The PDK used here is ASAP7 with modified .lib files: the timing, capacitance and power values were changed, while the .lef, .gds and wire RC files are unchanged. All results below are for the modified .lib, and differ from what the original PDK gives.

**config.mk**
```make
export PLATFORM = asap7
export DESIGN_NAME = traffic_light_flat
export DESIGN_NICKNAME = d
export VERILOG_FILES = /design/src/rtl/traffic_light_pkg.sv /design/src/rtl/traffic_light_if.sv /design/src/rtl/traffic_light_phase_timer.sv /design/src/rtl/traffic_light.sv /design/src/flat_wrapper.sv
export SDC_FILE = /design/constraint.sdc
export NUM_CORES = 1
export LEC_CHECK = 0
export BUFFER_PORTS_ARGS = -buffer_cell BUFx4_ASAP7_75t_R
export CAP_MARGIN = 20
export CORE_UTILIZATION = 30
export CORNER = WC
export DETAILED_ROUTE_END_ITERATION = 10
export SYNTH_ARGS = -nofsm -noshare
export SYNTH_HDL_FRONTEND = slang
export SYNTH_SLANG_ARGS = --single-unit
export WC_NLDM_LIB_FILES = /design/modified/asap7sc7p5t_AO_RVT_SS_nldm_211120.lib /design/modified/asap7sc7p5t_INVBUF_RVT_SS_nldm_220122.lib /design/modified/asap7sc7p5t_OA_RVT_SS_nldm_211120.lib /design/modified/asap7sc7p5t_SIMPLE_RVT_SS_nldm_211120.lib /design/modified/asap7sc7p5t_SEQ_RVT_SS_nldm_220123.lib
```
**constraint.sdc**
```tcl
# times in ps, capacitances in fF
create_clock -name clk -period 900 [get_ports clk]
set_clock_uncertainty 5 [all_clocks]
set_input_delay 90 -clock clk [delete_from_list [all_inputs] [get_ports clk]]
set_output_delay 90 -clock clk [all_outputs]
set_load 3 [all_outputs]
```
**src/rtl/traffic_light_pkg.sv**
```systemverilog
// traffic_light_pkg: state encoding, default phase lengths and lamp decode
package traffic_light_pkg;
  typedef enum logic [2:0] {
    ALLRED_TO_NS = 3'd0,
    NS_GREEN     = 3'd1,
    NS_YELLOW    = 3'd2,
    ALLRED_TO_EW = 3'd3,
    EW_GREEN     = 3'd4,
    EW_YELLOW    = 3'd5
  } state_e;
  localparam int DEF_GREEN_TICKS  = 5;
  localparam int DEF_YELLOW_TICKS = 2;
  localparam int DEF_ALLRED_TICKS = 1;
  localparam logic [2:0] RED = 3'b100, YEL = 3'b010, GRN = 3'b001;
  function automatic logic [5:0] lamp_decode(input state_e s);
    return s == NS_GREEN  ? {GRN, RED} :
           s == NS_YELLOW ? {YEL, RED} :
           s == EW_GREEN  ? {RED, GRN} :
           s == EW_YELLOW ? {RED, YEL} : {RED, RED};
  endfunction
  function automatic state_e next_state(input state_e s);
    return s == EW_YELLOW ? ALLRED_TO_NS : state_e'(s + 3'd1);
  endfunction
endpackage

```
**src/rtl/traffic_light_if.sv**
```systemverilog
// traffic_light_if: the six lamp drives of both roads
interface traffic_light_if;
  logic ns_red, ns_yellow, ns_green;
  logic ew_red, ew_yellow, ew_green;
  modport master(output ns_red, ns_yellow, ns_green, ew_red, ew_yellow, ew_green);
  modport slave(input ns_red, ns_yellow, ns_green, ew_red, ew_yellow, ew_green);
endinterface

```
**src/rtl/traffic_light_phase_timer.sv**
```systemverilog
// tl_phase_timer: counts cycles in a phase, flags the last one and wraps to 0
module tl_phase_timer #(
  parameter int CNT_W = 8
) (
  input  logic             clk,
  input  logic             rst,
  input  logic             clr_i,
  input  logic [CNT_W-1:0] limit_i,
  output logic             done_o
);
  logic [CNT_W-1:0] cnt_q, cnt_d;
  assign done_o = cnt_q == limit_i;
  // next count: restart on explicit clear or at end of phase
  always_comb cnt_d = (clr_i || done_o) ? '0 : cnt_q + 1'b1;
  // counter register
  always_ff @(posedge clk) cnt_q <= rst ? '0 : cnt_d;
endmodule

```
**src/rtl/traffic_light.sv**
```systemverilog
// traffic_light: two-road Moore signal controller with timed phases
module traffic_light
  import traffic_light_pkg::*;
#(
  parameter int GREEN_TICKS  = DEF_GREEN_TICKS,
  parameter int YELLOW_TICKS = DEF_YELLOW_TICKS,
  parameter int ALLRED_TICKS = DEF_ALLRED_TICKS,
  parameter int CNT_W        = 8
) (
  input logic             clk,
  input logic             rst,
  traffic_light_if.master lamps
);
  localparam logic [CNT_W-1:0] G_LIM = CNT_W'(GREEN_TICKS - 1);
  localparam logic [CNT_W-1:0] Y_LIM = CNT_W'(YELLOW_TICKS - 1);
  localparam logic [CNT_W-1:0] A_LIM = CNT_W'(ALLRED_TICKS - 1);
  state_e           state_q, state_d;
  logic [CNT_W-1:0] limit;
  logic             illegal, done;
  tl_phase_timer #(.CNT_W(CNT_W)) u_timer (
    .clk    (clk),
    .rst    (rst),
    .clr_i  (illegal),
    .limit_i(limit),
    .done_o (done)
  );
  // phase length for the current state and next-state selection
  always_comb begin
    illegal = state_q > EW_YELLOW;
    limit   = (state_q == NS_GREEN  || state_q == EW_GREEN)  ? G_LIM :
              (state_q == NS_YELLOW || state_q == EW_YELLOW) ? Y_LIM : A_LIM;
    state_d = illegal ? ALLRED_TO_NS : done ? next_state(state_q) : state_q;
  end
  // state register
  always_ff @(posedge clk) state_q <= rst ? ALLRED_TO_NS : state_d;
  assign {lamps.ns_red, lamps.ns_yellow, lamps.ns_green,
          lamps.ew_red, lamps.ew_yellow, lamps.ew_green} = lamp_decode(state_q);
endmodule

```
**src/flat_wrapper.sv**
```systemverilog
// flat-port wrapper written by rule: the top's interface ports become plain ports
module traffic_light_flat import traffic_light_pkg::*;
#(
  parameter int GREEN_TICKS  = DEF_GREEN_TICKS,
  parameter int YELLOW_TICKS = DEF_YELLOW_TICKS,
  parameter int ALLRED_TICKS = DEF_ALLRED_TICKS,
  parameter int CNT_W        = 8
)
  (clk, rst, lamps_ns_red, lamps_ns_yellow, lamps_ns_green, lamps_ew_red, lamps_ew_yellow, lamps_ew_green);
  traffic_light_if lamps_i ();
  input logic clk;
  input logic rst;
  output wire logic [$bits(lamps_i.ns_red)-1:0] lamps_ns_red;
  output wire logic [$bits(lamps_i.ns_yellow)-1:0] lamps_ns_yellow;
  output wire logic [$bits(lamps_i.ns_green)-1:0] lamps_ns_green;
  output wire logic [$bits(lamps_i.ew_red)-1:0] lamps_ew_red;
  output wire logic [$bits(lamps_i.ew_yellow)-1:0] lamps_ew_yellow;
  output wire logic [$bits(lamps_i.ew_green)-1:0] lamps_ew_green;
  assign lamps_ns_red = lamps_i.ns_red;
  assign lamps_ns_yellow = lamps_i.ns_yellow;
  assign lamps_ns_green = lamps_i.ns_green;
  assign lamps_ew_red = lamps_i.ew_red;
  assign lamps_ew_yellow = lamps_i.ew_yellow;
  assign lamps_ew_green = lamps_i.ew_green;
  traffic_light #(.GREEN_TICKS(GREEN_TICKS), .YELLOW_TICKS(YELLOW_TICKS), .ALLRED_TICKS(ALLRED_TICKS), .CNT_W(CNT_W)) u_core (.clk(clk), .rst(rst), .lamps(lamps_i));
endmodule
```
**asap7_excerpts/config.mk**
```make
# From asap7/config.mk (excerpt)
# A value set with ?= is a default, which the design's own settings replace.
export DONT_USE_CELLS          = *x1p*_ASAP7* *xp*_ASAP7*
export DONT_USE_CELLS          += SDF* ICG*
export IO_PLACER_H             ?= M4
export IO_PLACER_V             ?= M5
export MIN_ROUTING_LAYER       ?= M2
export MIN_CLK_ROUTING_LAYER   ?= M4
export MAX_ROUTING_LAYER       ?= M7
```
**asap7_excerpts/tech.lef**
```lef
# From asap7/lef/asap7_tech_1x_201209.lef (excerpt)
LAYER M1
  TYPE ROUTING ;
  DIRECTION VERTICAL ;
  PITCH 0.036 ;
  WIDTH 0.018 ;
END M1
LAYER M2
  TYPE ROUTING ;
  DIRECTION HORIZONTAL ;
  WIDTH 0.018 ;
  PITCH 0.045 0.036 ;
END M2
LAYER M3
  TYPE ROUTING ;
  DIRECTION VERTICAL ;
  PITCH 0.036 ;
  WIDTH 0.018 ;
END M3
LAYER M4
  TYPE ROUTING ;
  DIRECTION HORIZONTAL ;
  PITCH 0.048 ;
  WIDTH 0.024 ;
END M4
LAYER M5
  TYPE ROUTING ;
  DIRECTION VERTICAL ;
  PITCH 0.048 ;
  WIDTH 0.024 ;
END M5
LAYER M6
  TYPE ROUTING ;
  DIRECTION HORIZONTAL ;
  PITCH 0.064 ;
  WIDTH 0.032 ;
END M6
LAYER M7
  TYPE ROUTING ;
  DIRECTION VERTICAL ;
  PITCH 0.064 ;
  WIDTH 0.032 ;
  TYPE ROUTING ;
  DIRECTION VERTICAL ;
END M7
# From asap7/lef/asap7sc7p5t_28_R_1x_220121a.lef (excerpt)
SITE asap7sc7p5t
  CLASS CORE ;
  SIZE 0.054 BY 0.270 ;
END asap7sc7p5t
```
**asap7_excerpts/setRC.tcl**
```tcl
# From asap7/setRC.tcl (excerpt)
# Resistance in kohm and capacitance in fF, per um of wire. Final timing uses extracted values instead.
set_layer_rc -layer M2 -resistance 4.62311E-02 -capacitance 1.84542E-01
set_layer_rc -layer M3 -resistance 3.63251E-02 -capacitance 1.53955E-01
set_layer_rc -layer M4 -resistance 2.03083E-02 -capacitance 1.89434E-01
set_layer_rc -layer M5 -resistance 1.93005E-02 -capacitance 1.71593E-01
set_layer_rc -layer M6 -resistance 1.18619E-02 -capacitance 1.76146E-01
set_layer_rc -layer M7 -resistance 1.25311E-02 -capacitance 1.47030E-01
set_wire_rc -signal -resistance 3.23151E-02 -capacitance 1.73323E-01
set_wire_rc -clock -resistance 5.13971E-02 -capacitance 1.44549E-01
```
**asap7_excerpts/modified/cells.lib**
```liberty
/* modified .lib: these are not the original PDK's values */
/* An excerpt, not the whole library; the values are the modified ones that the flow read. Cells:
   for some kinds of gate, the type with the most total area after synthesis of run 1. Some cells of
   the worst setup path after synthesis of run 1 are included. Delay tables are given for some arcs
   of that path, cut to the rows and columns near its slews and loads. Of an arc's conditions, only
   those that set its delay on the path are kept. Further tables are examples, with their first few
   index points only. All files have the units and conditions of the first. Other cells, attributes
   and tables are omitted. */
/* /design/modified/asap7sc7p5t_AO_RVT_SS_nldm_211120.lib (modified) */
library (asap7sc7p5t_AO_RVT_SS_nldm_211120) {
  delay_model : table_lookup;
  capacitive_load_unit (1,ff);
  leakage_power_unit : "1pW";
  time_unit : "1ps";
  voltage_unit : "1V";
  nom_voltage : 0.63;
  lu_table_template (delay_template_7x7_x1) {
    variable_1 : input_net_transition;
    variable_2 : total_output_net_capacitance;
  }
  cell (AO211x2_ASAP7_75t_R) {
    area : 0.23328;
    leakage_power () {
      value : 4901.89;
    }
    pin (Y) {
      direction : output;
      function : "(A1 * A2) + (B) + (C)";
      max_capacitance : 92.16;
      timing () {
        related_pin : "B";
        timing_sense : positive_unate;
        timing_type : combinational;
        when : "(A1 * !A2 * !C)";
        cell_rise (delay_template_7x7_x1) {
          index_1 ("20, 40");
          index_2 ("1.44, 2.88, 5.76");
          values ( \
            "38.8137, 44.7857, 55.2277", \
            "46.6894, 52.6382, 63.0667" \
          );
        }
      }
    }
    pin (A1) {
      direction : input;
      capacitance : 0.843544;
    }
    pin (A2) {
      direction : input;
      capacitance : 0.793978;
    }
    pin (B) {
      direction : input;
      capacitance : 0.768002;
    }
    pin (C) {
      direction : input;
      capacitance : 0.807729;
    }
  }
}
/* /design/modified/asap7sc7p5t_INVBUF_RVT_SS_nldm_220122.lib (modified) */
library (asap7sc7p5t_INVBUF_RVT_SS_nldm_211120) {
  lu_table_template (delay_template_7x7_x1) {
    variable_1 : input_net_transition;
    variable_2 : total_output_net_capacitance;
  }
  power_lut_template (power_template_7x7_x1) {
    variable_1 : input_transition_time;
    variable_2 : total_output_net_capacitance;
  }
  cell (BUFx12f_ASAP7_75t_R) {
    area : 0.26244;
    leakage_power () {
      value : 19123;
    }
    pin (Y) {
      direction : output;
      function : "A";
      max_capacitance : 368.64;
      internal_power () {
        related_pin : "A";
        rise_power (power_template_7x7_x1) {
          index_1 ("5, 10");
          index_2 ("5.76, 11.52");
          values ( \
            "0.944777, 0.982049", \
            "0.933126, 0.969987" \
          );
        }
      }
    }
    pin (A) {
      direction : input;
      capacitance : 1.69712;
    }
  }
  cell (BUFx16f_ASAP7_75t_R) {
    area : 0.32076;
    pin (Y) {
      direction : output;
      function : "A";
      max_capacitance : 737.28;
      timing () {
        related_pin : "A";
        timing_sense : positive_unate;
        timing_type : combinational;
        cell_fall (delay_template_7x7_x1) {
          index_1 ("20, 40, 80");
          index_2 ("11.52, 23.04");
          values ( \
            "38.5862, 44.1215", \
            "46.5589, 52.0902", \
            "59.3435, 65.1712" \
          );
        }
      }
    }
    pin (A) {
      direction : input;
      capacitance : 1.69744;
    }
  }
  cell (INVx1_ASAP7_75t_R) {
    area : 0.04374;
    pin (Y) {
      direction : output;
      function : "!A";
      max_capacitance : 46.08;
      timing () {
        related_pin : "A";
        timing_sense : negative_unate;
        timing_type : combinational;
        cell_rise (delay_template_7x7_x1) {
          index_1 ("10, 20");
          index_2 ("0.72, 1.44, 2.88");
          values ( \
            "22.7087, 31.8647, 49.8407", \
            "29.5074, 38.8559, 56.8723" \
          );
        }
      }
    }
    pin (A) {
      direction : input;
      capacitance : 0.61928;
    }
  }
  cell (INVx8_ASAP7_75t_R) {
    area : 0.1458;
    leakage_power () {
      value : 6958.43;
    }
    pin (Y) {
      direction : output;
      function : "!A";
      max_capacitance : 368.64;
    }
    pin (A) {
      direction : input;
      capacitance : 4.57306;
    }
  }
}
/* /design/modified/asap7sc7p5t_OA_RVT_SS_nldm_211120.lib (modified) */
library (asap7sc7p5t_OA_RVT_SS_nldm_211120) {
  lu_table_template (delay_template_7x7_x1) {
    variable_1 : input_net_transition;
    variable_2 : total_output_net_capacitance;
  }
  cell (OA31x2_ASAP7_75t_R) {
    area : 0.2187;
    leakage_power () {
      value : 3503.32;
    }
    pin (Y) {
      direction : output;
      function : "(A1 * B1) + (A2 * B1) + (A3 * B1)";
      max_capacitance : 92.16;
      timing () {
        related_pin : "A1";
        timing_sense : positive_unate;
        timing_type : combinational;
        cell_rise (delay_template_7x7_x1) {
          index_1 ("20, 40, 80");
          index_2 ("1.44, 2.88, 5.76");
          values ( \
            "70.9725, 81.219, 98.4842", \
            "82.2035, 92.3577, 109.611", \
            "102.451, 112.74, 130.102" \
          );
        }
      }
    }
    pin (A1) {
      direction : input;
      capacitance : 0.812939;
    }
    pin (A2) {
      direction : input;
      capacitance : 0.817155;
    }
    pin (A3) {
      direction : input;
      capacitance : 0.994049;
    }
    pin (B1) {
      direction : input;
      capacitance : 0.461496;
    }
  }
}
/* /design/modified/asap7sc7p5t_SIMPLE_RVT_SS_nldm_211120.lib (modified) */
library (asap7sc7p5t_SIMPLE_RVT_SS_nldm_211120) {
  lu_table_template (delay_template_7x7_x1) {
    variable_1 : input_net_transition;
    variable_2 : total_output_net_capacitance;
  }
  power_lut_template (power_template_7x7_x1) {
    variable_1 : input_transition_time;
    variable_2 : total_output_net_capacitance;
  }
  cell (AND3x2_ASAP7_75t_R) {
    area : 0.10206;
    leakage_power () {
      value : 3271.48;
    }
    pin (Y) {
      direction : output;
      function : "(A * B * C)";
      max_capacitance : 92.16;
    }
    pin (A) {
      direction : input;
      capacitance : 0.663162;
    }
    pin (B) {
      direction : input;
      capacitance : 0.616473;
    }
    pin (C) {
      direction : input;
      capacitance : 0.656089;
    }
  }
  cell (AND4x2_ASAP7_75t_R) {
    area : 0.11664;
    pin (Y) {
      direction : output;
      function : "(A * B * C * D)";
      max_capacitance : 92.16;
      timing () {
        related_pin : "C";
        timing_sense : positive_unate;
        timing_type : combinational;
        cell_rise (delay_template_7x7_x1) {
          index_1 ("10, 20");
          index_2 ("2.88, 5.76, 11.52");
          values ( \
            "81.8006, 98.2182, 126.265", \
            "84.6582, 101.09, 129.163" \
          );
        }
      }
    }
    pin (A) {
      direction : input;
      capacitance : 0.667821;
    }
    pin (B) {
      direction : input;
      capacitance : 0.617275;
    }
    pin (C) {
      direction : input;
      capacitance : 0.612884;
    }
    pin (D) {
      direction : input;
      capacitance : 0.634269;
    }
  }
  cell (NAND2x1_ASAP7_75t_R) {
    area : 0.08748;
    leakage_power () {
      value : 1560.45;
    }
    pin (Y) {
      direction : output;
      function : "(!A) + (!B)";
      max_capacitance : 46.08;
      timing () {
        related_pin : "A";
        timing_sense : negative_unate;
        timing_type : combinational;
        cell_rise (delay_template_7x7_x1) {
          index_1 ("5, 10");
          index_2 ("0.72, 1.44");
          values ( \
            "18.4174, 24.2573", \
            "20.4404, 26.3304" \
          );
        }
      }
      internal_power () {
        related_pin : "B";
        rise_power (power_template_7x7_x1) {
          index_1 ("5, 10, 20");
          index_2 ("0.72, 1.44");
          values ( \
            "0.216768, 0.223548", \
            "0.207865, 0.216355", \
            "0.200952, 0.205531" \
          );
        }
      }
    }
    pin (A) {
      direction : input;
      capacitance : 0.739919;
    }
    pin (B) {
      direction : input;
      capacitance : 0.739555;
    }
  }
  cell (NOR3x1_ASAP7_75t_R) {
    area : 0.16038;
    leakage_power () {
      value : 2257.75;
    }
    pin (Y) {
      direction : output;
      function : "(!A * !B * !C)";
      max_capacitance : 46.08;
      timing () {
        related_pin : "A";
        timing_sense : negative_unate;
        timing_type : combinational;
        cell_rise (delay_template_7x7_x1) {
          index_1 ("5, 10");
          index_2 ("0.72, 1.44, 2.88");
          values ( \
            "19.1769, 25.822, 38.7436", \
            "20.6476, 27.3647, 40.3563" \
          );
        }
      }
    }
    pin (A) {
      direction : input;
      capacitance : 1.10062;
    }
    pin (B) {
      direction : input;
      capacitance : 1.06689;
    }
    pin (C) {
      direction : input;
      capacitance : 1.02673;
    }
  }
  cell (OR3x1_ASAP7_75t_R) {
    area : 0.08748;
    leakage_power () {
      value : 2836.11;
    }
    pin (Y) {
      direction : output;
      function : "(A) + (B) + (C)";
      max_capacitance : 46.08;
      timing () {
        related_pin : "A";
        timing_sense : positive_unate;
        timing_type : combinational;
        cell_rise (delay_template_7x7_x1) {
          index_1 ("5, 10, 20");
          index_2 ("0.72, 1.44, 2.88");
          values ( \
            "27.5286, 34.5026, 47.8662", \
            "30.0243, 37.0326, 50.4591", \
            "35.0013, 41.9724, 55.2463" \
          );
        }
      }
    }
    pin (A) {
      direction : input;
      capacitance : 0.637048;
    }
    pin (B) {
      direction : input;
      capacitance : 0.592647;
    }
    pin (C) {
      direction : input;
      capacitance : 0.593252;
    }
  }
  cell (XOR2x2_ASAP7_75t_R) {
    area : 0.16038;
    leakage_power () {
      value : 5990.58;
    }
    pin (Y) {
      direction : output;
      function : "(A * !B) + (!A * B)";
      max_capacitance : 92.16;
      timing () {
        related_pin : "A";
        timing_sense : positive_unate;
        timing_type : combinational;
        when : "!B";
        cell_rise (delay_template_7x7_x1) {
          index_1 ("5, 10");
          index_2 ("1.44, 2.88, 5.76");
          values ( \
            "35.6363, 42.2231, 53.5721", \
            "37.2076, 43.7803, 55.1213" \
          );
        }
      }
    }
    pin (A) {
      direction : input;
      capacitance : 0.745584;
    }
    pin (B) {
      direction : input;
      capacitance : 0.793017;
    }
  }
}
/* /design/modified/asap7sc7p5t_SEQ_RVT_SS_nldm_220123.lib (modified) */
library (asap7sc7p5t_SEQ_RVT_SS_nldm_220123) {
  lu_table_template (delay_template_7x7) {
    variable_1 : input_net_transition;
    variable_2 : total_output_net_capacitance;
  }
  power_lut_template (passive_power_template_7x1) {
    variable_1 : input_transition_time;
  }
  cell (DFFHQNx1_ASAP7_75t_R) {
    area : 0.2916;
    leakage_power () {
      value : 4848.29;
    }
    pin (QN) {
      direction : output;
      function : "IQN";
      max_capacitance : 46.08;
      timing () {
        related_pin : "CLK";
        timing_sense : non_unate;
        timing_type : rising_edge;
        cell_fall (delay_template_7x7) {
          index_1 ("5, 10, 20");
          index_2 ("1.44, 2.88, 5.76");
          values ( \
            "88.0667, 102.976, 124.681", \
            "90.1285, 105.052, 126.763", \
            "94.2539, 109.167, 130.887" \
          );
        }
      }
    }
    pin (CLK) {
      direction : input;
      capacitance : 0.46897;
      internal_power () {
        when : "(!D * !QN)";
        fall_power (passive_power_template_7x1) {
          index_1 ("5, 10");
          values ( \
            "0.713057, 0.709734" \
          );
        }
      }
    }
    pin (D) {
      direction : input;
      capacitance : 0.550962;
    }
    ff (IQN,IQNN) {
      clocked_on : "CLK";
      next_state : "!D";
    }
  }
}
```
# results with the modified .lib
# Yosys cells after proc, flatten, opt, wreduce, memory -nomap -nowiden
# Index checks and enable logic that the tools add are counted.
# op_classes
add_sub_neg,2
order_cmp,1
eq_ne,5
mux,7
n_reduce_logical,5
# ops
op,n
6-bit 2-to-1 mux,3
8-bit by 1-bit adder with 8-bit output (second input constant),1
8-bit == test,1
8-bit 2-to-1 mux,1
3-bit == test (second input constant),2
3-bit 2-to-1 mux,2
2-bit OR reduction,2
3-bit by 1-bit adder with 3-bit output (second input constant),1
3-bit by 1-bit == test with 1-bit output (second input constant),1
3-bit by 2-bit == test with 1-bit output (second input constant),1
3-bit greater-than comparator (second input constant),1
1-bit logical OR,3
1-bit 2-to-1 mux,1
# totals
regBits,11
inputBits,2
output_inout_bits,6
elab_cells,22

# Logic depth before layout (Yosys ltp)
# Gate-level depths: netlist of run 1.
# logic_depth
ltp_word,7
depth_mapped,6
ltp_nobuf,5

# Cells and area by module
# From an unflattened synthesis of run 1, not the netlist that was laid out.
# hier_totals
cells_unflattened,85
hier_area_um2,11.883
# modules_own_cells
module,n_inst,cells_per_inst,area_each_um2,seq_area_each_um2
tl_phase_timer,1,54,8.063,2.333
traffic_light,1,31,3.820,0.875

# Worst setup path before layout of run 1
# OpenSTA, ideal clock, no wires.
# synth_timing
path_kind,register to register
start,register u_core.u_timer.cnt_q[0]
end,register u_core.u_timer.cnt_q[2]
setup_ps,34.2
arrival_time_ps,482.7
required_time_ps,860.8
path_slack_ps,378.2
stages_incl_launch_ff,7
path_buffers,1
synth_period_minus_slack_ps,521.8
path_cell_list,DFFHQNx1 -> BUFx16f -> INVx1 -> AO211x2 -> AND4x2 -> OA31x2 -> AND3x2
# synth_via
elab_chain_cells,3
elab_cells_between_ends,4
classes_between,add/sub: 1; eq/ne: 1; reduce/logical: 2
# synth_lines
item,line_no,rtl
start: declaration,traffic_light_phase_timer.sv:11,"logic [CNT_W-1:0] cnt_q, cnt_d;"
start signal: assignment,traffic_light_phase_timer.sv:16,always_ff @(posedge clk) cnt_q <= rst ? '0 : cnt_d;
branches (longest 3 deep; another with 8-bit by 1-bit adder with 8-bit output),n/a,
# Several ways; the timed one is not identified.
# A chain may end at the register's enable or synchronous reset.

# Worst setup path in the final report of run 1
# layout_timing
start,register u_core.state_q[1]
end,register u_core.u_timer.cnt_q[5]
# layout_via
elab_chain_cells,7
elab_cells_between_ends,12
classes_between,order compare: 1; eq/ne: 5; mux: 2; reduce/logical: 4
# layout_lines
item,line_no,rtl
start: declaration,traffic_light.sv:17,"state_e state_q, state_d;"
start signal: assignment,traffic_light.sv:35,always_ff @(posedge clk) state_q <= rst ? ALLRED_TO_NS : state_d;
3-bit by 2-bit == test with 1-bit output / 3-bit == test (equally long branches),traffic_light.sv:31,(state_q == NS_YELLOW || state_q == EW_YELLOW) ? Y_LIM : A_LIM;
1-bit logical OR,traffic_light.sv:31,
1-bit 2-to-1 mux,traffic_light.sv:31,
8-bit 2-to-1 mux,traffic_light.sv:30,limit = (state_q == NS_GREEN || state_q == EW_GREEN) ? G_LIM :
8-bit == test,traffic_light_phase_timer.sv:12,assign done_o = cnt_q == limit_i;
1-bit logical OR *,traffic_light_phase_timer.sv:14,always_comb cnt_d = (clr_i || done_o) ? '0 : cnt_q + 1'b1;
2-bit OR reduction (no source line) *,n/a,
# Every way passes the cells marked *; elsewhere a longest branch is shown, timed or not.

# Use of the excerpt's cells after synthesis of run 1
# synth_cell_usage
cell_type,n,area_um2
DFFHQNx1,11,3.208
BUFx12f,3,0.787
NAND2x1,6,0.525
OR3x1,6,0.525
AND3x2,5,0.510
XOR2x2,3,0.481
OA31x2,2,0.437
BUFx16f,1,0.321
NOR3x1,2,0.321
AO211x2,1,0.233
INVx8,1,0.146
AND4x2,1,0.117
INVx1,2,0.087
types not in the excerpt (15),27,2.712
all cells,71,10.410

# Slew, load and delay along the worst setup path after synthesis of run 1
# OpenSTA, ideal clock, no wires.
# synth_launch
path_kind,register to register
launch_clock_arrival_ps,0.0
# synth_arcs
cell_type,arc,edge_in_out,in_slew_ps,load_cap_fF,arc_delay_ps,t_out_ps
DFFHQNx1,CLK -> QN,rise -> fall,0.0,1.70,88.7,88.7
BUFx16f,A -> Y,fall -> fall,48.7,6.13,46.7,135.4
INVx1,A -> Y,fall -> rise,16.2,0.76,27.5,162.8
AO211x2,B -> Y,rise -> rise,32.1,0.61,40.1,203.0
AND4x2,C -> Y,rise -> rise,16.1,3.99,89.9,292.8
OA31x2,A1 -> Y,rise -> rise,60.4,4.99,115.4,408.3
AND3x2,A -> Y,rise -> rise,73.7,0.55,74.4,482.7
# synth_path_end
arrival_time_ps,482.7
required_time_ps,860.8
path_slack_ps,378.2

# results with the modified .lib
==> results of run 1 <==
[power breakdown]
group / internal (mW) / switching, mW / total (mW)
combinational: 0.0175 / 0.0134 / 0.0311
clock: 0.00473 / 0.00364 / 0.00838
sequential: 0.0236 / 0.00497 / 0.0286
total: 0.0458 / 0.0220 / 0.0681
[path summary, 6_finish.rpt]
path,start,endpoint,slack (ps)
worst max-delay path,u_core.state_q[1]$_SDFFE_PP0P_,u_core.u_timer.cnt_q[5]$_SDFF_PP0_,285
worst min-delay path,rst,u_core.state_q[2]$_SDFFE_PP0P_,95
worst max register to register,u_core.state_q[1]$_SDFFE_PP0P_,u_core.u_timer.cnt_q[5]$_SDFF_PP0_,285
worst min register to register,u_core.u_timer.cnt_q[6]$_SDFF_PP0_,u_core.u_timer.cnt_q[6]$_SDFF_PP0_,129
[worst max-delay path, cell delays in order, from the launching register on]
cell	delay, ps
DFFHQNx1	155
INVx5	66
OR4x1	57
AND4x2	95
OA31x2	127
AND3x2	83
[per-layer routing]
layer | wire length [um] | global-route usage, % | vias to the layer above
M5 | 0 | 0.6484 | 0
M6 | 0 | 0 | 0
M7 | 0 | 0 | -
M3 | 67 | 6.223 | 17
M2 | 60 | 6.860 | 299
M1 | - | - | 257
M4 | 12 | 2.153 | 2
[kinds of logic (layout without fill, tap and decap cells)]
group	count (synthesis)	count (layout)
flip-flops	11	11
buffers and inverters	10	16
XOR/XNOR	4	4
AND/OR/NAND/NOR	38	38
AO/OA/AOI/OAI	8	8
[layout by cell type, fill, tap and decap left out, types with 2 or more instances in the layout]
cell,n
DFFHQNx1,11
BUFx2,3
OR2x2,2
OAI21x1,3
XOR2x2,3
AND3x2,5
NOR3x1,2
BUFx4,7
OA31x2,2
INVx1,2
OR3x1,6
OR4x2,2
NAND2x1,6
AND2x2,4
OR4x1,3
AND3x1,4
[state kept, by name, indices dropped and copies added (netlist names)]
signal and cells:
u_core.u_timer.cnt_q 8, u_core.state_q 3
[stage by stage]
stage                     cells  total power, mW  hold WS (ps)
final                       119          0.06808         94.75
after global routing        119          0.07027         94.62
after CTS                   119          0.06849         94.81
after detailed placement    115          0.06060         128.4
after global placement      115          0.06033         127.9
after floorplan              71          0.06286         120.2
[cell type report]
type,instances,share of cell area (%)
multi-input cells,50,49.05
flip-flops and latches,11,27.95
well taps,42,10.67
repair buffers,7,6.226
inverters,5,3.431
clock buffers,4,2.668
==> results.md, run 1 <==
- Status: completed
- Postcts setup bufs: 0
- Post-synthesis adder-cell area fraction: 0%
- Commonest cells in the synthesized netlist: DFFHQNx1 (11), NAND2x1 (6), OR3x1 (6), AND3x2 (5)
- CP max FO: 9
- P&R area growth vs syn: 10.23%
- H-tree levels: 1
- CTS buffer count: 3
- Worst slew pin tran: ~170 ps
- Vias per cell: just under 5
- GRT Resource Usage Total: 3.238%
- # hold bufs at CTS: 0
- Core footprint: 33.07 um^2
- Cts repair resizes: 0
- FMAX: 1.626 GHz
- Simple logic cell fraction of the synthesized area: 36.13%
- Pleak: ~230 nW
- Main flop type after synthesis: DFFHQNx1
- Post-route DRC: 0
- Post-synthesis register bit count: 11
- Nets: 80
- Hold WC Path Type: in2reg
- PnR worst setup slack: about 280 ps
- Overflow after GRT: 0
- Routed Antenna Nets: 0
- Max Slew Vio Count: 0
- Most common cell in the netlist: DFFHQNx1
- XOR/XNOR share of the synthesized area: roughly 6.2%
- Post-DP HPWL: approximately 110 um
- Final-report hold violation count: 0
- First-pass GRT wire length: approximately 250 um
- TritonCTS clock tree: done
- Library cells used by synthesis: 28
- Multi-input combinational cell area: around 5.6 um^2
- Cells after synthesis: just over 70
- Mean Syn Cell Area: between 0.1 and 0.15 um^2
- Post-Route WL: approximately 140 um
- Post-route clock period utilization: between 60% and 70%
- Worst EP arrival: between 600 and 700 ps
- Sequential area share after synthesis: between 30% and 40%
- Share of layout cells above drive strength 1: between 40% and 50%
- Die H: around 7.9 um
- Mapped Area: 10.41 um^2
- Sequential cell area: about 3.2 um^2
- Cell taking the most area after synthesis: DFFHQNx1
- Placed cell areas: roughly 11 um^2
- Syn_nets: 73
- Max IR drop VDD: around 0.003 V
- Hold Path Stages: 3
- Setup crit end kind: flop
- Final Cell Area: roughly 11 um^2
- Max Cap Viol: 0
- Reg2Reg Depth: 5
- Critical Path RT: slightly above 900 ps
- Final setup TNS: 0 ps
- Critical Path Start Type: flop
- Root buf cell: BUFx2
- Compound-cell area share of the yosys netlist: between 10% and 20%
- Rows: 21
- Top cells by area, synth: DFFHQNx1 (31%), BUFx12f (7.6%), NAND2x1 (5.0%)
- Worst rel slew slack: 47.41%
- DRT Pass-1 Iters: 2
- Final min period: just over 600 ps
- PwrDens: a little under 6000 nW/um^2
- Pin count of the biggest net entering global routing: 10
- Initial Util: 31.48%
- Iteration-0 DRC Markers: 14
- Final setup viols: 0
- Final Wtd Congestion: roughly 0.47
- Share of Yosys cell area claimed by the top area cell type: 30.81%
- Drt wl/cell: 1.176 um
- Critical path class: reg2reg
- DIE AREA: a little over 60 um^2
- Worst-skew pair later-pin latency: 63 ps
- RSZ-0062 raised after global routing: false
- IO Port Bufs: 7
- Clk sinks: 11
- CTS clk-pin slew, worst paths: 35 ps
- Combinational family with the most area after synthesis: simple AND/OR/NAND/NOR gates
- Placement Setup Slack: approximately 290 ps
- Chip width: a little under 8 um
- DR vias: between 500 and 600
- Inserted Diodes: 0
- Ys async rst share: 0%
- Vias in the first global route: about 600
- I/O pin cnt: 8
- Yosys warning count: 1
- Finished Core Util: 34.70%
- Fillers: approximately 160
- Clock Tree Buf Depth: 2
No activity file was read; power rests on OpenSTA's default activity.
==> run 2, diff against run 1 <==
==> constraint.sdc (replaced) <==
# times in ps, capacitances in fF
create_clock -name clk -period 570 [get_ports clk]
set_clock_uncertainty 5 [all_clocks]
set_input_delay 57 -clock clk [delete_from_list [all_inputs] [get_ports clk]]
set_output_delay 57 -clock clk [all_outputs]
set_load 3 [all_outputs]
# results with the modified .lib
==> run 2 against run 1 <==
  * Combinational power up 110%
  * Critical path depth unchanged
  * Critical path type unchanged
  * Global-route usage about the same
  * Hold slack worse by 32 ps
  * Largest power group unchanged
  * Final area up 10%
  * Clock power up 58%
  * Non-clock buffer count up 8
  * Sequential cell count unchanged
==> results.md, run 2 (synthesis results as in run 1) <==
- Max IR drop VDD: 0.005107 V (+68%)
- Die H: 7.890 um (unchanged)
- Most frequent cells in the layout: DFFHQNx1 (11), BUFx6f (8), BUFx4 (7)
- RSZ-0062 raised after global routing: false
- H-tree levels: 1 (unchanged)
- Clk sinks: 11 (unchanged)
- Placed Instances: 123 (+7.0%)
- Cts repair resizes: 0 (unchanged)
- DRT Pass-1 Iters: 2 (unchanged)
- Max Cap Viol: 0 (unchanged)
- PwrDens: 9583 nW/um^2 (+62%)
- First-pass GRT wire length: 252 um (+0.40%)
- CP max FO: 8 (-1)
- Root buf cell: BUFx2
- Most common cell after layout, fill and taps aside: DFFHQNx1
- Final-report hold violation count: 0 (unchanged)
- P&R area growth vs syn: 21.43%
- Post-route clock period utilization: 95.27% (+27 points)
- Critical path class: reg2reg
- # hold bufs at CTS: 0 (unchanged)
- TritonCTS clock tree: done
- Initial Util: 31.48% (unchanged)
- Final Cell Area: 12.64 um^2 (+10%)
- Vias in the first global route: 631 (+4.6%)
- Nets: 88 (+10%)
- DR vias: 611 (+6.3%)
- Worst slew pin tran: 127.0 ps (-41.30 ps)
- Post-route DRC: 0 (unchanged)
- Post-DP HPWL: 115.2 um (+3.0%)
- Rows: 21 (unchanged)
- Pleak: 289.1 nW (+23%)
- I/O pin cnt: 8 (unchanged)
- Critical Path Start Type: flop
- Routed Antenna Nets: 0 (unchanged)
- Share of layout cells above drive strength 1: 50.59% (+5.1 points)
- Inserted Diodes: 0 (unchanged)
- Final setup viols: 0 (unchanged)
- Worst EP arrival: 578 ps (-72 ps)
- Iteration-0 DRC Markers: 11 (-3)
- Worst rel slew slack: 60.32% (+13 points)
- Setup crit end kind: flop
- Core footprint: 33.07 um^2 (unchanged)
- DIE AREA: 62.25 um^2 (unchanged)
- Worst-skew pair later-pin latency: 63 ps (about the same)
- Post-Route WL: 143 um (+2.1%)
- Multi-input combinational cell area: 5.628 um^2 (unchanged)
- Post-Layout Cell Count: 127 (+6.7%)
- Postcts setup bufs: 0 (unchanged)
- Final min period: 543.0 ps (-72.11 ps)
- Critical Path RT: 605 ps (-330 ps)
- Hold WC Path Type: in2reg
- Status: completed
- CTS buffer count: 3 (unchanged)
- Fillers: 167 (+5.7%)
- Final Wtd Congestion: 0.4651 (-0.17%)
- Largest registers: u_core.u_timer.cnt_q x8, u_core.state_q x3
- Pin count of the biggest net entering global routing: 9 (-1)
- Drt wl/cell: 1.126 um (-4.3%)
- CTS clk-pin slew, worst paths: 34 ps (about the same)
- Finished Core Util: 38.23% (+3.5 points)
- IO Port Bufs: 7 (unchanged)
- FMAX: 1.842 GHz (+13%)
- Placed cell areas: 12.33 um^2 (+10%)
- Max Slew Vio Count: 0 (unchanged)
- Top reg by flops: u_core.u_timer.cnt_q
- Clock Tree Buf Depth: 2 (unchanged)
- GRT Resource Usage Total: 3.251% (+0.012 points)
- Final setup TNS: 0 ps (unchanged)
- Max reg flops: 8 (unchanged)
- Vias per cell: 4.811 (-0.43%)
- Overflow after GRT: 0 (unchanged)
- Chip width: 7.890 um (unchanged)
- Sequential cell area: 3.208 um^2 (unchanged)
-- run 2: cell count changes in the layout (fill, tap and decap cells not counted) --
cell    before  now
BUFx6f       0    8
-- run 2: critical path: stages, from the launching register on --
cell and delay [ps]:
DFFHQNx1 141, INVx5 46, OR4x1 50, AND4x2 80, OA31x2 114, AND3x2 82
-- run 2: stage by stage --
step	setup slack, ps	power (mW)	hold WS, ps
3_5_place_dp	32.40	0.1094	131.0
6_report	26.99	0.1211	63.01
2_1_floorplan	48.19	0.09910	87.17
3_3_place_gp	35.70	0.1090	125.7
5_1_grt	10.67	0.1249	62.30
4_1_cts	27.37	0.1219	61.55
-- run 2: final timing paths --
| check | start | endpoint | slack [ps] | cells after the start |
|---|---|---|---|---|
| min | rst | u_core.state_q[2]$_SDFFE_PP0P_ | 63 | 3 |
| max reg2reg | u_core.state_q[1]$_SDFFE_PP0P_ | u_core.u_timer.cnt_q[5]$_SDFF_PP0_ | 27 | 5 |
| max | u_core.state_q[1]$_SDFFE_PP0P_ | u_core.u_timer.cnt_q[5]$_SDFF_PP0_ | 27 | 5 |
| min reg2reg | u_core.u_timer.cnt_q[3]$_SDFF_PP0_ | u_core.u_timer.cnt_q[3]$_SDFF_PP0_ | 131 | 2 |
-- run 2: where the power goes --
group	total (mW)	internal [mW]	switching (mW)
clock	0.0132	0.00747	0.00573
combinational	0.0662	0.0399	0.0261
sequential	0.0417	0.0372	0.00449
-- run 2: final cells by class --
type,instances,share of cell area [%]
flip-flops and latches,11,25.37
inverters,5,3.114
repair buffers,15,14.88
well taps,42,9.689
clock buffers,4,2.422
multi-input cells,50,44.52
-- run 2: metal layers --
layer	track usage (%)	routed length [um]	vias up
M5	1.297	0	0
M6	0	0	0
M4	1.181	10	2
M7	0	0	-
M1	-	-	273
M2	6.803	62	324
M3	6.596	70	12
==> run 3, diff against run 2 <==
==> constraint.sdc (replaced) <==
# times in ps, capacitances in fF
create_clock -name clk -period 481 [get_ports clk]
set_clock_uncertainty 5 [all_clocks]
set_input_delay 48.1 -clock clk [delete_from_list [all_inputs] [get_ports clk]]
set_output_delay 48.1 -clock clk [all_outputs]
set_load 3 [all_outputs]
# results with the modified .lib
==> run 3 against run 2 <==
  * The run now ends with setup timing unresolved
  * First-iteration DRC count is 55% lower
  * Critical path depth up 2
  * Setup slack worse by 46 ps
  * Via count up 15%
==> results.md, run 3 (synthesis results as in run 1) <==
- CTS clk-pin slew, worst paths: 36 ps (+2 ps)
- Final-report hold violation count: 0 (unchanged)
- PnR worst setup slack: -19.22 ps (-46.20 ps)
- CP max FO: 6 (-2)
- P&R area growth vs syn: 38.66%
- Final min period: 500.2 ps (-42.80 ps)
- Vias per cell: 5.043 (+4.8%)
- Max stage delay on crit path: 108 ps (-33 ps)
- FMAX: 1.999 GHz (+8.6%)
- IO Port Bufs: 7 (unchanged)
- Max reg flops: 8 (unchanged)
- Sequential cell area: 3.208 um^2 (unchanged)
- PwrDens: 11480 nW/um^2 (+20%)
- CTS buffer count: 3 (unchanged)
- Inserted Diodes: 0 (unchanged)
- Multi-input combinational cell area: 5.628 um^2 (unchanged)
- Critical Path Start Type: flop
- DR vias: 701 (+15%)
- DRT Pass-1 Iters: 2 (unchanged)
- GRT Resource Usage Total: 3.660% (+0.41 points)
- Post-route clock period utilization: 104.0% (+8.7 points)
- Most frequent cells in the layout: BUFx6f (20), DFFHQNx1 (11), BUFx4 (7)
- Worst EP arrival: 529 ps (-49 ps)
- Pin count of the biggest net entering global routing: 9 (unchanged)
- Max stage delay cell, worst path: DFFHQNx1
- Vias in the first global route: 685 (+8.6%)
- Final setup viols: 9 (+9)
- Cts repair resizes: 0 (unchanged)
- DIE AREA: 62.25 um^2 (unchanged)
- Max Cap Viol: 0 (unchanged)
- Fillers: 175 (+4.8%)
- H-tree levels: 1 (unchanged)
- I/O pin cnt: 8 (unchanged)
- Routed Antenna Nets: 0 (unchanged)
- Iteration-0 DRC Markers: 5 (-6)
- Initial Util: 31.48% (unchanged)
- Reg2Reg Depth: 7 (+2)
- Placed Instances: 131 (+6.5%)
- Most common cell after layout, fill and taps aside: BUFx6f
- Share of layout cells above drive strength 1: 56.70% (+6.1 points)
- Hold Path Stages: 3 (unchanged)
- Status: finished, violations left
- Setup crit end kind: flop
- Post-Layout Cell Count: 139 (+9.4%)
- Post-DP HPWL: 131 um (+14%)
- Top reg by flops: u_core.u_timer.cnt_q
- Final Wtd Congestion: 0.4569 (-1.8%)
- Drt wl/cell: 1.180 um (+4.8%)
- # hold bufs at CTS: 0 (unchanged)
- Worst-skew pair later-pin latency: 64 ps (about the same)
- Worst path cell trace: BUFx6f > XOR2x2 > AND2x2 > XNOR2x2 > BUFx6f > OR4x2 > OAI21x1
- Failing checks: setup timing
- Post-Route WL: 164 um (+15%)
- Critical Path RT: 509 ps (-95 ps)
- Root buf cell: BUFx2
- Finished Core Util: 43.65% (+5.4 points)
- Worst rel slew slack: 72.12% (+12 points)
- Cell repeated most along the worst path: BUFx6f
- Rows: 21 (unchanged)
- Max Slew Vio Count: 0 (unchanged)
- Die H: 7.890 um (unchanged)
- Nets: 100 (+14%)
- Critical path class: reg2reg
- Core footprint: 33.07 um^2 (unchanged)
- Clk sinks: 11 (unchanged)
- Max IR drop VDD: 0.006099 V (+19%)
- Post-route DRC: 0 (unchanged)
- TritonCTS clock tree: done
- Chip width: 7.890 um (unchanged)
- Overflow after GRT: 0 (unchanged)
- Worst slew pin tran: 89.21 ps (-37.76 ps)
- Clock Tree Buf Depth: 2 (unchanged)
- Hold WC Path Type: in2reg
- First-pass GRT wire length: 281 um (+12%)
- RSZ-0062 raised after global routing: true
- Pleak: 374.4 nW (+29%)
- Largest registers: u_core.u_timer.cnt_q x8, u_core.state_q x3
[run 3: changes by cell type in the layout (fill, tap and decap cells not counted), sizes merged]
| cell | previous run | this run |
|---|---|---|
| BUF | 19 | 31 |
[run 3: path summary, 6_finish.rpt]
path,slack (ps),startpoint,end
max reg2reg,-19,u_core.state_q[0]$_SDFFE_PP0P_,u_core.state_q[2]$_SDFFE_PP0P_
min reg2reg,127,u_core.u_timer.cnt_q[6]$_SDFF_PP0_,u_core.u_timer.cnt_q[6]$_SDFF_PP0_
min,53,rst,u_core.state_q[2]$_SDFFE_PP0P_
max,-19,u_core.state_q[0]$_SDFFE_PP0P_,u_core.state_q[2]$_SDFFE_PP0P_
[run 3: cell type report]
| type | instances | area share [%] |
|---|---|---|
| sequential | 11 | 22.22 |
| inverter | 5 | 3.030 |
| tap | 42 | 8.485 |
| clock buffer | 4 | 2.121 |
| timing repair buffer | 27 | 25.15 |
| multi-input combinational | 50 | 38.99 |
[run 3: power breakdown]
group          internal, mW  leakage, nW  switching [mW]  total (mW)
registers            0.0440         43.9         0.00253      0.0466
clock network       0.00886         7.17         0.00701      0.0159
logic                0.0653          323          0.0376       0.103
[run 3: what timing repair did]
action / CTS / global route
setup buffers: 2 / 2
cloned: 0 / 0
endpoints found under the setup margin: 10 / 11
pin swaps: 9 / 3
[run 3: routing by layer]
layer,wire [um],GRT usage (%),vias up
M6,0,0,0
M3,85,7.766,21
M7,0,0,-
M5,3,1.513,0
M1,-,-,297
M2,65,7.222,378
M4,10,1.319,5
[run 3: worst max-delay path: cells and delay by family, from the launching register on]
family,cells,cell delay [ps]
AOI/OAI and AO/OA,1,27
buffers and inverters,2,78
xor gates and xnor gates,2,118
DFF,1,108
and+or+nand+nor,2,132
[run 3: per-stage QoR]
step	setup WS [ps]	area (um^2)	hold WS (ps)	setup TNS [ps]	power, mW
2_1_floorplan	-34.09	10.42	78.26	-203.8	0.1179
3_3_place_gp	-24.39	13.54	125.0	-177.0	0.1430
3_5_place_dp	-33.86	13.54	125.4	-164.9	0.1438
4_1_cts	-23.75	14.14	52.07	-150.7	0.1609
5_1_grt	-29.49	14.43	49.80	-262.6	0.1704
6_report	-19.22	14.43	52.89	-144.6	0.1657
